--- src/rtl/fetch_pkg.sv ---
// Shared definitions for the fetch stage: FSM encoding and fetch constants.
package fetch_pkg;

  typedef logic [1:0] state_t;

  localparam state_t ST_IDLE = 2'd0;
  localparam state_t ST_REQ  = 2'd1;
  localparam state_t ST_WAIT = 2'd2;
  localparam state_t ST_HOLD = 2'd3;

  localparam logic [31:0] RESET_PC_DEFAULT = 32'h0000_0000;
  localparam logic [31:0] PC_STEP          = 32'd4;
  localparam logic [31:0] INSTR_NOP        = 32'h0000_0013;

endpackage

--- src/rtl/fetch_hold_reg.sv ---
// One-entry {pc,instr} holding register presented to decode.
// A drop leaves a NOP in the instruction slot.
module fetch_hold_reg
  import fetch_pkg::*;
#(
  parameter int XLEN = 32
) (
  input  logic            clk,
  input  logic            rst_n,
  input  logic            load_i,
  input  logic            clear_i,
  input  logic            consume_i,
  input  logic [XLEN-1:0] pc_i,
  input  logic [XLEN-1:0] instr_i,
  output logic            valid_o,
  output logic [XLEN-1:0] pc_o,
  output logic [XLEN-1:0] instr_o
);

  logic            valid_q, valid_d;
  logic [XLEN-1:0] pc_q, pc_d;
  logic [XLEN-1:0] instr_q, instr_d;

  always_comb begin
    valid_d = valid_q;
    pc_d    = pc_q;
    instr_d = instr_q;
    if (clear_i) begin
      valid_d = 1'b0;
      instr_d = XLEN'(INSTR_NOP);
    end else if (consume_i) begin
      valid_d = 1'b0;
    end else if (load_i) begin
      valid_d = 1'b1;
      pc_d    = pc_i;
      instr_d = instr_i;
    end
  end

  always_ff @(posedge clk or negedge rst_n) begin
    if (!rst_n) begin
      valid_q <= 1'b0;
      pc_q    <= '0;
      instr_q <= '0;
    end else begin
      valid_q <= valid_d;
      pc_q    <= pc_d;
      instr_q <= instr_d;
    end
  end

  assign valid_o = valid_q;
  assign pc_o    = pc_q;
  assign instr_o = instr_q;

endmodule

--- src/rtl/fetch_ctrl.sv ---
// Fetch sequencer: PC, single-outstanding IMEM handshake, redirects.
// Define FETCH_CTRL_PERF_EN to build the fetch/redirect counters.
module fetch_ctrl
  import fetch_pkg::*;
#(
  parameter int              XLEN     = 32,
  parameter logic [XLEN-1:0] RESET_PC = RESET_PC_DEFAULT
) (
  input  logic            clk,
  input  logic            reset,
  input  logic            PCSrc_in,
  input  logic [XLEN-1:0] PCimm_in,
  input  logic            id_ready_in,
  input  logic            imem_gnt_in,
  input  logic            imem_rvalid_in,
  input  logic [XLEN-1:0] imem_rdata_in,
  output logic            imem_req_out,
  output logic [XLEN-1:0] imem_addr_out,
  output logic            if_valid_out,
  output logic [XLEN-1:0] if_pc_out,
  output logic [XLEN-1:0] if_instr_out,
  output logic [31:0]     fetch_cnt_out,
  output logic [31:0]     redir_cnt_out
);

  state_t          state_q, state_d;
  logic [XLEN-1:0] pc_q, pc_d;
  logic            kill_q, kill_d;
  logic            hold_load, hold_clear, hold_consume;
  logic [XLEN-1:0] target;
  logic [XLEN-1:0] issued_pc;

  assign target = {PCimm_in[XLEN-1:2], 2'b00};
  // Without a pending kill, pc has advanced exactly once since the grant.
  assign issued_pc = pc_q - XLEN'(PC_STEP);

  always_ff @(posedge clk or negedge reset) begin
    if (!reset) begin
      state_q <= ST_IDLE;
      pc_q    <= RESET_PC;
      kill_q  <= 1'b0;
    end else begin
      state_q <= state_d;
      pc_q    <= pc_d;
      kill_q  <= kill_d;
    end
  end

  always_comb begin
    state_d      = state_q;
    pc_d         = pc_q;
    kill_d       = kill_q;
    hold_load    = 1'b0;
    hold_clear   = 1'b0;
    hold_consume = 1'b0;
    unique case (state_q)
      ST_IDLE: begin
        state_d = ST_REQ;
        if (PCSrc_in) pc_d = target;
      end
      ST_REQ: begin
        if (imem_gnt_in) begin
          state_d = ST_WAIT;
          kill_d  = PCSrc_in;
          pc_d    = PCSrc_in ? target
                             : pc_q + XLEN'(PC_STEP);
        end else if (PCSrc_in) begin
          pc_d = target;
        end
      end
      ST_WAIT: begin
        if (PCSrc_in) pc_d = target;
        if (imem_rvalid_in) begin
          kill_d  = 1'b0;
          state_d = ST_REQ;
          if (!kill_q && !PCSrc_in) begin
            hold_load = 1'b1;
            state_d   = ST_HOLD;
          end
        end else if (PCSrc_in) begin
          kill_d = 1'b1;
        end
      end
      ST_HOLD: begin
        if (PCSrc_in) begin
          hold_clear = 1'b1;
          pc_d       = target;
          state_d    = ST_REQ;
        end else if (id_ready_in) begin
          hold_consume = 1'b1;
          state_d      = ST_REQ;
        end
      end
      default: state_d = ST_IDLE;
    endcase
  end

  always_comb begin
    imem_req_out  = (state_q == ST_REQ);
    imem_addr_out = pc_q;
  end

  fetch_hold_reg #(
    .XLEN (XLEN)
  ) u_hold (
    .clk       (clk),
    .rst_n     (reset),
    .load_i    (hold_load),
    .clear_i   (hold_clear),
    .consume_i (hold_consume),
    .pc_i      (issued_pc),
    .instr_i   (imem_rdata_in),
    .valid_o   (if_valid_out),
    .pc_o      (if_pc_out),
    .instr_o   (if_instr_out)
  );

`ifdef FETCH_CTRL_PERF_EN
  logic [31:0] fetch_cnt_q, fetch_cnt_d;
  logic [31:0] redir_cnt_q, redir_cnt_d;

  // A redirect racing id_ready still retires the held instruction.
  always_comb begin
    fetch_cnt_d = fetch_cnt_q;
    redir_cnt_d = redir_cnt_q;
    if (state_q == ST_HOLD && id_ready_in)
      fetch_cnt_d = fetch_cnt_q + 32'd1;
    if (PCSrc_in)
      redir_cnt_d = redir_cnt_q + 32'd1;
  end

  always_ff @(posedge clk or negedge reset) begin
    if (!reset) begin
      fetch_cnt_q <= '0;
      redir_cnt_q <= '0;
    end else begin
      fetch_cnt_q <= fetch_cnt_d;
      redir_cnt_q <= redir_cnt_d;
    end
  end

  assign fetch_cnt_out = fetch_cnt_q;
  assign redir_cnt_out = redir_cnt_q;
`else
  assign fetch_cnt_out = 32'h0;
  assign redir_cnt_out = 32'h0;
`endif

endmodule

--- config.mk ---
export PLATFORM = asap7
export DESIGN_NAME = fetch_ctrl
export DESIGN_NICKNAME = d
export VERILOG_FILES = /design/src/rtl/fetch_pkg.sv /design/src/rtl/fetch_hold_reg.sv /design/src/rtl/fetch_ctrl.sv
export SDC_FILE = /design/constraint.sdc
export NUM_CORES = 1
export LEC_CHECK = 0
export BUFFER_PORTS_ARGS = -buffer_cell BUFx4_ASAP7_75t_R
export CORE_MARGIN = 1.2
export CORE_UTILIZATION = 44
export CORNER = TC
export DETAILED_ROUTE_END_ITERATION = 6
export PLACE_DENSITY_LB_ADDON = 0.05
export SYNTH_ARGS = -nofsm -noshare
export SYNTH_HDL_FRONTEND = slang
export SYNTH_SLANG_ARGS = --single-unit
export TNS_END_PERCENT = 30
--- constraint.sdc ---
# times in ps, capacitances in fF
create_clock -name clk -period 590 [get_ports clk]
set_input_delay 177 -clock clk [delete_from_list [all_inputs] [get_ports clk]]
set_output_delay 177 -clock clk [all_outputs]
set_load 1 [all_outputs]
==> impl_metrics.env, run 1 <==
export IMPL_status="finished with violations"
export IMPL_violations="slew limit"
export IMPL_cp_slowest_cell="DFFASRHQNx1"
export IMPL_cts_made_buffers=9
export IMPL_grt_pass1_wl_um=3610
export IMPL_synth_area_um2=96.1
export IMPL_ctsResizeCount=0
export IMPL_cp_max_fo=10
export IMPL_synth_most_common_cell="BUFx2"
export IMPL_num_io_pins=232
export IMPL_ys_flop_type="DFFASRHQNx1"
export IMPL_initial_core_util_pct=44.9
export IMPL_power_density_nw_per_um2=7320
export IMPL_r2r_start="state_q[1]"
export IMPL_hold_start="u_hold.pc_o[5]"
export IMPL_cp_slowest_stage_delay_ps=100
export IMPL_p_leak_nw=82.6
export IMPL_syn_avg_cell_area_um2=0.132
export IMPL_final_max_slew_viol_count=74
export IMPL_yosysUniqueCellTypes=34
export IMPL_cts_path_max_buffers=2
export IMPL_ys_seq_elements=100
export IMPL_cp_top_family="flip-flops"
export IMPL_max_freq_mhz=2350
export IMPL_whs_endpoint="u_hold.pc_o[5]"
export IMPL_synth_top_area_share_pct=39.5
export IMPL_via_per_inst=6.85
export IMPL_endpoint_kind="output port"
export IMPL_grt_max_degree=101
export IMPL_grt_pass1_vias=6853
export IMPL_cts_setup_buffers=0
export IMPL_clk_pin_slew_ps=31
export IMPL_finalHoldViolCount=0
export IMPL_fill_cells=1223
export IMPL_cp_data_arrival_time_ps=248
export IMPL_vdd_drop_max_mv=2.22
export IMPL_cts_hold_buffers=0
export IMPL_synth_area_leaders="DFFASRHQNx1 (39%), BUFx2 (9.0%), AND2x2 (5.0%), OA211x2 (5.0%), INVx1 (5.0%)"
export IMPL_drive_gt1_share_pct=35.2
export IMPL_die_area_um2=295
export IMPL_first_pass_iters=4
export IMPL_grt_overflow=0
export IMPL_die_w_um=17.2
export IMPL_grt_setup_unrepaired="no"
export IMPL_holdPathStages=1
export IMPL_relSlewSlack_pct=-41.5
export IMPL_worstSetupPathType="flip-flop to output port"
export IMPL_diodes=0
export IMPL_fin_crit_sh_pct=72.0
export IMPL_nNetsFinal=1020
export IMPL_finalWorstSetupSlack_ps=165
export IMPL_synth_commonest_cells="BUFx2 (118), INVx1 (109), DFFASRHQNx1 (100), AND2x2 (55), NAND2x1 (44)"
export IMPL_numPortBuffers=165
export IMPL_reg2reg_to="u_hold.pc_o[4]"
export IMPL_maxCapViolCount=0
export IMPL_wirelength_um=2320
export IMPL_final_antenna_net_count=0
export IMPL_std_cell_rows=54
export IMPL_async_flop_share_pct=100
export IMPL_htreeDepth=3
export IMPL_syn_inst=728
export IMPL_clock_root_buffer="BUFx4"
export IMPL_ff_latch_area_um2=37.9
export IMPL_cts_sinks=100
export IMPL_hold_class="flip-flop to flip-flop"
export IMPL_critical_path_required_ps=413
export IMPL_dp_slack_ps=125
export IMPL_cts_tree="done"
export IMPL_regToRegSetupSlack_ps=182
export IMPL_clk_latency_ps=67
export IMPL_route_detailed_wl_per_inst_um=2.18
export IMPL_worst_pin_slew_ps=453
export IMPL_tns_ps=0
export IMPL_grt_usage_pct=9.33
export IMPL_post_route_util_pct=54.4
export IMPL_multi_input_area_um2=44.0
export IMPL_dp_cells=1047
export IMPL_path_buf_inv=2
export IMPL_period_minus_slack_ps=425
export IMPL_gp_congestion=0.542
export IMPL_yosysSeqAreaShare_pct=39.5
export IMPL_r2r_cells=5
export IMPL_coreArea_um2=214
export IMPL_detail_route_iter0_violations=166
export IMPL_whs_ps=56.3
export IMPL_finalSetupViolations=0
export IMPL_start_kind="flip-flop"
export IMPL_areaGrowthSynthToFinish_pct=21.2
export IMPL_dp_hpwl_um=1730
export IMPL_die_y_um=17.2
export IMPL_crit_chain="INVx1 > BUFx4"
export IMPL_vias=7280
export IMPL_fin_skew_ps=5.36
export IMPL_instances_no_fill=1062
export IMPL_ys_warn_count=1
export IMPL_drcViolationCount=0
export IMPL_yosysTopAreaCell="DFFASRHQNx1"
## stage by stage
step	cell area [um2]	power, mW
floorplan	103	0.587
global placement	115	0.741
detailed placement	115	0.745
CTS	116	0.858
global route	116	0.889
finish	116	0.853
## layout make-up
class | instances | share of cell area, %
tie cells | 164 | 6.16
repair buffers | 173 | 15.3
flip-flops and latches | 100 | 32.5
multi-input cells | 393 | 37.8
clock inverters | 4 | 0.338
inverters | 109 | 4.09
clock buffers | 11 | 1.11
well taps | 108 | 2.70
## logic make-up after synthesis
group,count (synthesis),share of synthesized area [%]
buf+inv,233,14.6
xor+xnor,19,3.17
other cells,2,0.0911
flops,100,39.5
compound gates,134,18.3
simple gates,240,24.3
## layer usage
layer  routed length, um  vias up  GRT usage (%)
M4                   219      130           2.60
M1                     -     2684              -
M2                   927     3929           22.3
M6                     0        0              0
M3                  1080      537           17.8
M5                    92        0           3.02
M7                     0        -              0
## power breakdown
group          internal (mW)  total, mW  switching, mW
Combinational          0.240      0.401          0.161
Clock                 0.0444      0.116         0.0712
Sequential             0.280      0.336         0.0564
Total                  0.565      0.853          0.288
## placed cells by master (no fill, tap or decap), types with 9 or more instances in the layout
cell / instances
XNOR2x2: 19
AND2x2: 55
OR4x1: 24
AO21x1: 29
TIEHIx1: 100
OR5x1: 20
OAI21x1: 15
TIELOx1: 64
OR3x1: 21
NAND2x1: 44
AOI211x1: 11
DFFASRHQNx1: 100
AO31x2: 11
INVx1: 109
AND3x1: 18
OA211x2: 41
AND5x1: 9
AND4x1: 21
BUFx4: 174
## state kept, by name, summed over array words and instances, names as in the netlist
name / cells
imem_addr_out: 32
kill_q: 1
state_q: 2
u_hold.instr_o: 32
u_hold.pc_o: 32
u_hold.valid_o: 1
## worst max-delay path by stage
stage	slack (ps)	from	end	cells after the start
finish	165	imem_addr_out[24]	imem_addr_out[24]	2
global route	152	imem_addr_out[24]	imem_addr_out[24]	2
CTS	163	imem_addr_out[24]	imem_addr_out[24]	2
detailed placement	125	imem_rvalid_in	u_hold.instr_o[17]	6
global placement	129	imem_rvalid_in	u_hold.instr_o[13]	6
floorplan	178	PCSrc_in	u_hold.pc_o[1]	6
## worst reg2reg max path: stages, from the launching register on
cell and delay (ps):
DFFASRHQNx1 94, INVx1 81, AND5x1 115, BUFx6f 52
AND3x1 32, AO21x1 16
Power figures use the tool's default switching activity.
==> inputs of run 2 (changes only) <==
Clock period 590 ps to 361 ps, I/O delays scaled along.
==> impl_metrics.env, run 2 (same netlist as run 1, synthesis figures left out) <==
export IMPL_drive_gt1_share_pct=37.3
export IMPL_die_w_um=17.2
export IMPL_fin_total_pwr_mw=1.42
export IMPL_coreArea_um2=214
export IMPL_max_freq_mhz=2900
export IMPL_whs_ps=50.5
export IMPL_layout_common_cells="BUFx4 (174), INVx1 (109), DFFASRHQNx1 (100), TIEHIx1 (100), TIELOx1 (64)"
export IMPL_detail_route_iter0_violations=164
export IMPL_worstSetupPathType="flip-flop to output port"
export IMPL_die_area_um2=295
export IMPL_std_cell_rows=54
export IMPL_ff_latch_area_um2=37.9
export IMPL_nNetsFinal=1051
export IMPL_vias=7357
export IMPL_r2r_cells=4
export IMPL_p_leak_nw=87.0
export IMPL_cts_path_max_buffers=2
export IMPL_htreeDepth=3
export IMPL_multi_input_area_um2=44.0
export IMPL_instances_no_fill=1094
export IMPL_grt_usage_pct=9.41
export IMPL_via_per_inst=6.72
export IMPL_diodes=0
export IMPL_placed_area_um2=118
export IMPL_clock_root_buffer="BUFx4"
export IMPL_die_y_um=17.2
export IMPL_finalHoldViolCount=0
export IMPL_cts_hold_buffers=0
export IMPL_first_pass_iters=3
export IMPL_drcViolationCount=0
export IMPL_clk_latency_ps=68
export IMPL_cts_made_buffers=9
export IMPL_grt_max_degree=46
export IMPL_cp_data_arrival_time_ps=237
export IMPL_maxCapViolCount=0
export IMPL_hold_class="input pin to async pin"
export IMPL_cts_tree="done"
export IMPL_num_io_pins=232
export IMPL_grt_pass1_wl_um=3640
export IMPL_areaGrowthSynthToFinish_pct=24.7
export IMPL_m3_length_um=1110
export IMPL_relSlewSlack_pct=58.4
export IMPL_route_detailed_wl_per_inst_um=2.15
export IMPL_status="complete, no violations"
export IMPL_grt_setup_unrepaired="no"
export IMPL_cp_max_fo=10
export IMPL_period_minus_slack_ps=345
export IMPL_grt_overflow=0
export IMPL_final_max_slew_viol_count=0
export IMPL_cts_sinks=100
export IMPL_wirelength_um=2350
export IMPL_numPortBuffers=165
export IMPL_dp_slack_ps=24.7
export IMPL_initial_core_util_pct=44.9
export IMPL_dp_hpwl_um=1810
export IMPL_wl_m4_um=221
export IMPL_final_antenna_net_count=0
export IMPL_dp_cells=1075
export IMPL_finalSetupViolations=0
export IMPL_fin_crit_sh_pct=95.7
export IMPL_clk_pin_slew_ps=33
export IMPL_fin_skew_ps=6.14
export IMPL_gp_congestion=0.551
export IMPL_finalWorstSetupSlack_ps=15.6
export IMPL_critical_path_required_ps=253
export IMPL_start_kind="flip-flop"
export IMPL_post_route_util_pct=55.9
export IMPL_worst_pin_slew_ps=133
export IMPL_vdd_drop_max_mv=3.64
export IMPL_tns_ps=0
export IMPL_endpoint_kind="output port"
export IMPL_wl_m2_um=939
export IMPL_layout_commonest_cell="BUFx4"
export IMPL_grt_pass1_vias=6799
export IMPL_fill_cells=1202
export IMPL_power_density_nw_per_um2=11800
export IMPL_post_route_cell_area_um2=120
[run 2: cell count changes in the layout (fill, tap and decap cells not counted), sizes merged]
cell and delta:
BUF +30, CKINVDC +1, INV +1
[run 2: path summary, 6_finish.rpt]
path                                         from            endpoint  slack [ps]
worst min register to register     u_hold.pc_o[5]      u_hold.pc_o[5]          56
max in group asynchronous                   reset   imem_addr_out[28]         215
worst max register to register   imem_addr_out[5]   imem_addr_out[17]          28
worst max-delay path            imem_addr_out[26]   imem_addr_out[26]          16
worst min-delay path                        reset  u_hold.instr_o[13]          50
min in group clk                   u_hold.pc_o[5]      u_hold.pc_o[5]          56
[run 2: timing repair]
item	in CTS	in global routing
resized for setup	0	0
setup endpoints to repair	0	1
hold endpoints to repair	0	0
setup buffers	0	3
[run 2: final cells by class]
class                           instances  area share, %
Tap cell                              108           2.63
Inverter                              109           3.98
Sequential cell                       100           31.7
Clock buffer                           10          0.913
Clock inverter                          6          0.743
Tie cell                              164           5.99
Multi-Input combinational cell        393           36.7
Timing Repair Buffer                  204           17.3
[run 2: worst max-delay path, cell delays in order (launching register included)]
cell         delay, ps
DFFASRHQNx1         97
INVx1               36
BUFx4               34
[run 2: power breakdown]
part / internal (mW) / switching [mW]
Clock: 0.0666 / 0.125
Combinational: 0.409 / 0.284
Sequential: 0.456 / 0.0752
Total: 0.932 / 0.484
[run 2: layer usage]
layer / vias up / GRT usage (%) / part of all wire, %
M6: 0 / 0 / 0
M7: - / 0 / 0
M2: 4004 / 22.9 / 40
M4: 115 / 2.64 / 9.4
M3: 491 / 18.0 / 47
M5: 0 / 2.52 / 3.2
M1: 2747 / - / -
==> inputs of run 3 (changes only) <==
Settings changed: CORE_UTILIZATION 44 to 35.
Clock period 361 ps to 285 ps, I/O delays scaled along.
==> impl_metrics.env, run 3 (same netlist as run 1, synthesis figures left out) <==
export IMPL_status="finished with violations"
export IMPL_violations="setup timing"
export IMPL_finalSetupViolations=24
export IMPL_clk_latency_ps=71
export IMPL_grt_pass1_vias=7013
export IMPL_busiest_layer="M2"
export IMPL_p_leak_nw=108
export IMPL_finalWorstSetupSlack_ps=-11.5
export IMPL_post_route_util_pct=49.6
export IMPL_dp_hpwl_um=2000
export IMPL_initial_core_util_pct=35.9
export IMPL_maxCapViolCount=0
export IMPL_startpoint="imem_addr_out[7]"
export IMPL_cts_tree="done"
export IMPL_gr_usage_m3_pct=16.1
export IMPL_cts_path_max_buffers=2
export IMPL_std_cell_rows=60
export IMPL_drcViolationCount=0
export IMPL_die_w_um=19.0
export IMPL_period_minus_slack_ps=296
export IMPL_vias=7734
export IMPL_die_area_um2=360
export IMPL_clk_pin_slew_ps=35
export IMPL_grt_util_m4_pct=1.84
export IMPL_diodes=0
export IMPL_fin_total_pwr_mw=1.92
export IMPL_layout_commonest_cell="BUFx4"
export IMPL_coreArea_um2=268
export IMPL_cts_sinks=100
export IMPL_via_per_inst=6.42
export IMPL_final_max_slew_viol_count=0
export IMPL_detail_route_iter0_violations=155
export IMPL_first_pass_iters=4
export IMPL_die_y_um=19.0
export IMPL_tns_ps=-124
export IMPL_worst_pin_slew_ps=122
export IMPL_endpoint_kind="flip-flop"
export IMPL_reg2reg_to="imem_addr_out[17]"
export IMPL_cp_max_fo=9
export IMPL_post_route_cell_area_um2=133
export IMPL_final_antenna_net_count=0
export IMPL_regToRegSetupSlack_ps=-11
export IMPL_areaGrowthSynthToFinish_pct=38.2
export IMPL_drive_gt1_share_pct=46.4
export IMPL_hold_class="input pin to async pin"
export IMPL_relSlewSlack_pct=61.9
export IMPL_cp_data_arrival_time_ps=362
export IMPL_layout_common_cells="BUFx4 (147), BUFx3 (104), DFFASRHQNx1 (100), TIEHIx1 (100), INVx1 (81)"
export IMPL_fill_cells=1508
export IMPL_clock_root_buffer="BUFx4"
export IMPL_nNetsFinal=1150
export IMPL_fin_skew_ps=7.04
export IMPL_whs_ps=22.6
export IMPL_cts_made_buffers=9
export IMPL_worstSetupPathType="flip-flop to flip-flop"
export IMPL_cts_hold_buffers=0
export IMPL_grt_setup_unrepaired="yes"
export IMPL_vdd_drop_max_mv=6.58
export IMPL_gr_usage_m2_pct=21.9
export IMPL_finalHoldViolCount=0
export IMPL_r2r_cells=6
export IMPL_htreeDepth=3
export IMPL_grt_max_degree=46
export IMPL_fin_crit_sh_pct=104
export IMPL_max_freq_mhz=3370
export IMPL_r2r_start="imem_addr_out[7]"
export IMPL_placed_area_um2=123
export IMPL_power_density_nw_per_um2=14400
export IMPL_grt_overflow=0
export IMPL_critical_path_required_ps=350
export IMPL_wirelength_um=2630
export IMPL_grt_usage_pct=8.64
export IMPL_numPortBuffers=165
export IMPL_grt_pass1_wl_um=3960
export IMPL_gp_congestion=0.561
export IMPL_route_detailed_wl_per_inst_um=2.19
export IMPL_start_kind="flip-flop"
export IMPL_num_io_pins=232
==> run 3: per-layer routing <==
layer | wire length [um] | up-vias
M1 | - | 2945
M2 | 1160 | 4244
M3 | 1180 | 432
M4 | 194 | 113
M5 | 100 | 0
M6 | 0 | 0
M7 | 0 | -
==> run 3: area by class of cell <==
| type | instances | area [um2] | share of cell area (%) |
|---|---|---|---|
| Multi-Input combinational cell | 393 | 44.7 | 33.6 |
| Timing Repair Buffer | 303 | 31.8 | 23.9 |
| Clock inverter | 5 | 0.816 | 0.615 |
| Tie cell | 164 | 7.17 | 5.40 |
| Tap cell | 120 | 3.50 | 2.64 |
| Inverter | 109 | 5.63 | 4.24 |
| Sequential cell | 100 | 37.9 | 28.5 |
| Clock buffer | 11 | 1.33 | 0.999 |
==> run 3: worst max-delay path by stage <==
stage,slack [ps],to
floorplan,-14,imem_addr_out[13]
global placement,-16,imem_addr_out[22]
detailed placement,-16,imem_addr_out[22]
CTS,-13,imem_addr_out[3]
global route,-18,imem_addr_out[10]
finish,-11,imem_addr_out[17]
==> run 3: timing repair <==
item                                    CTS  global route
endpoints found under the setup margin   42            79
endpoints found under the hold margin     0             0
pin swaps                                16            21
setup buffers                            31            16
gates resized for setup                  88            39
==> run 3: per-stage QoR <==
stage | cells | setup slack [ps]
2_1_floorplan | 890 | -14.0
3_3_place_gp | 1142 | -15.5
3_5_place_dp | 1142 | -16.4
4_1_cts | 1189 | -13.2
5_1_grt | 1205 | -17.6
6_report | 1205 | -11.5
==> run 3: worst max-delay path, cell delays in order (launching register included) <==
cell and delay (ps):
DFFASRHQNx1 70, BUFx3 24, OR3x2 44, OR5x1 53, BUFx6f 24, OR4x1 37
OA211x2 36
==> run 3: report_power, final <==
| group | switching (mW) | internal, mW | leakage, nW | total (mW) |
|---|---|---|---|---|
| Sequential | 0.0849 | 0.578 | 16.6 | 0.663 |
| Clock | 0.165 | 0.100 | 2.48 | 0.265 |
| Combinational | 0.399 | 0.590 | 89.3 | 0.988 |
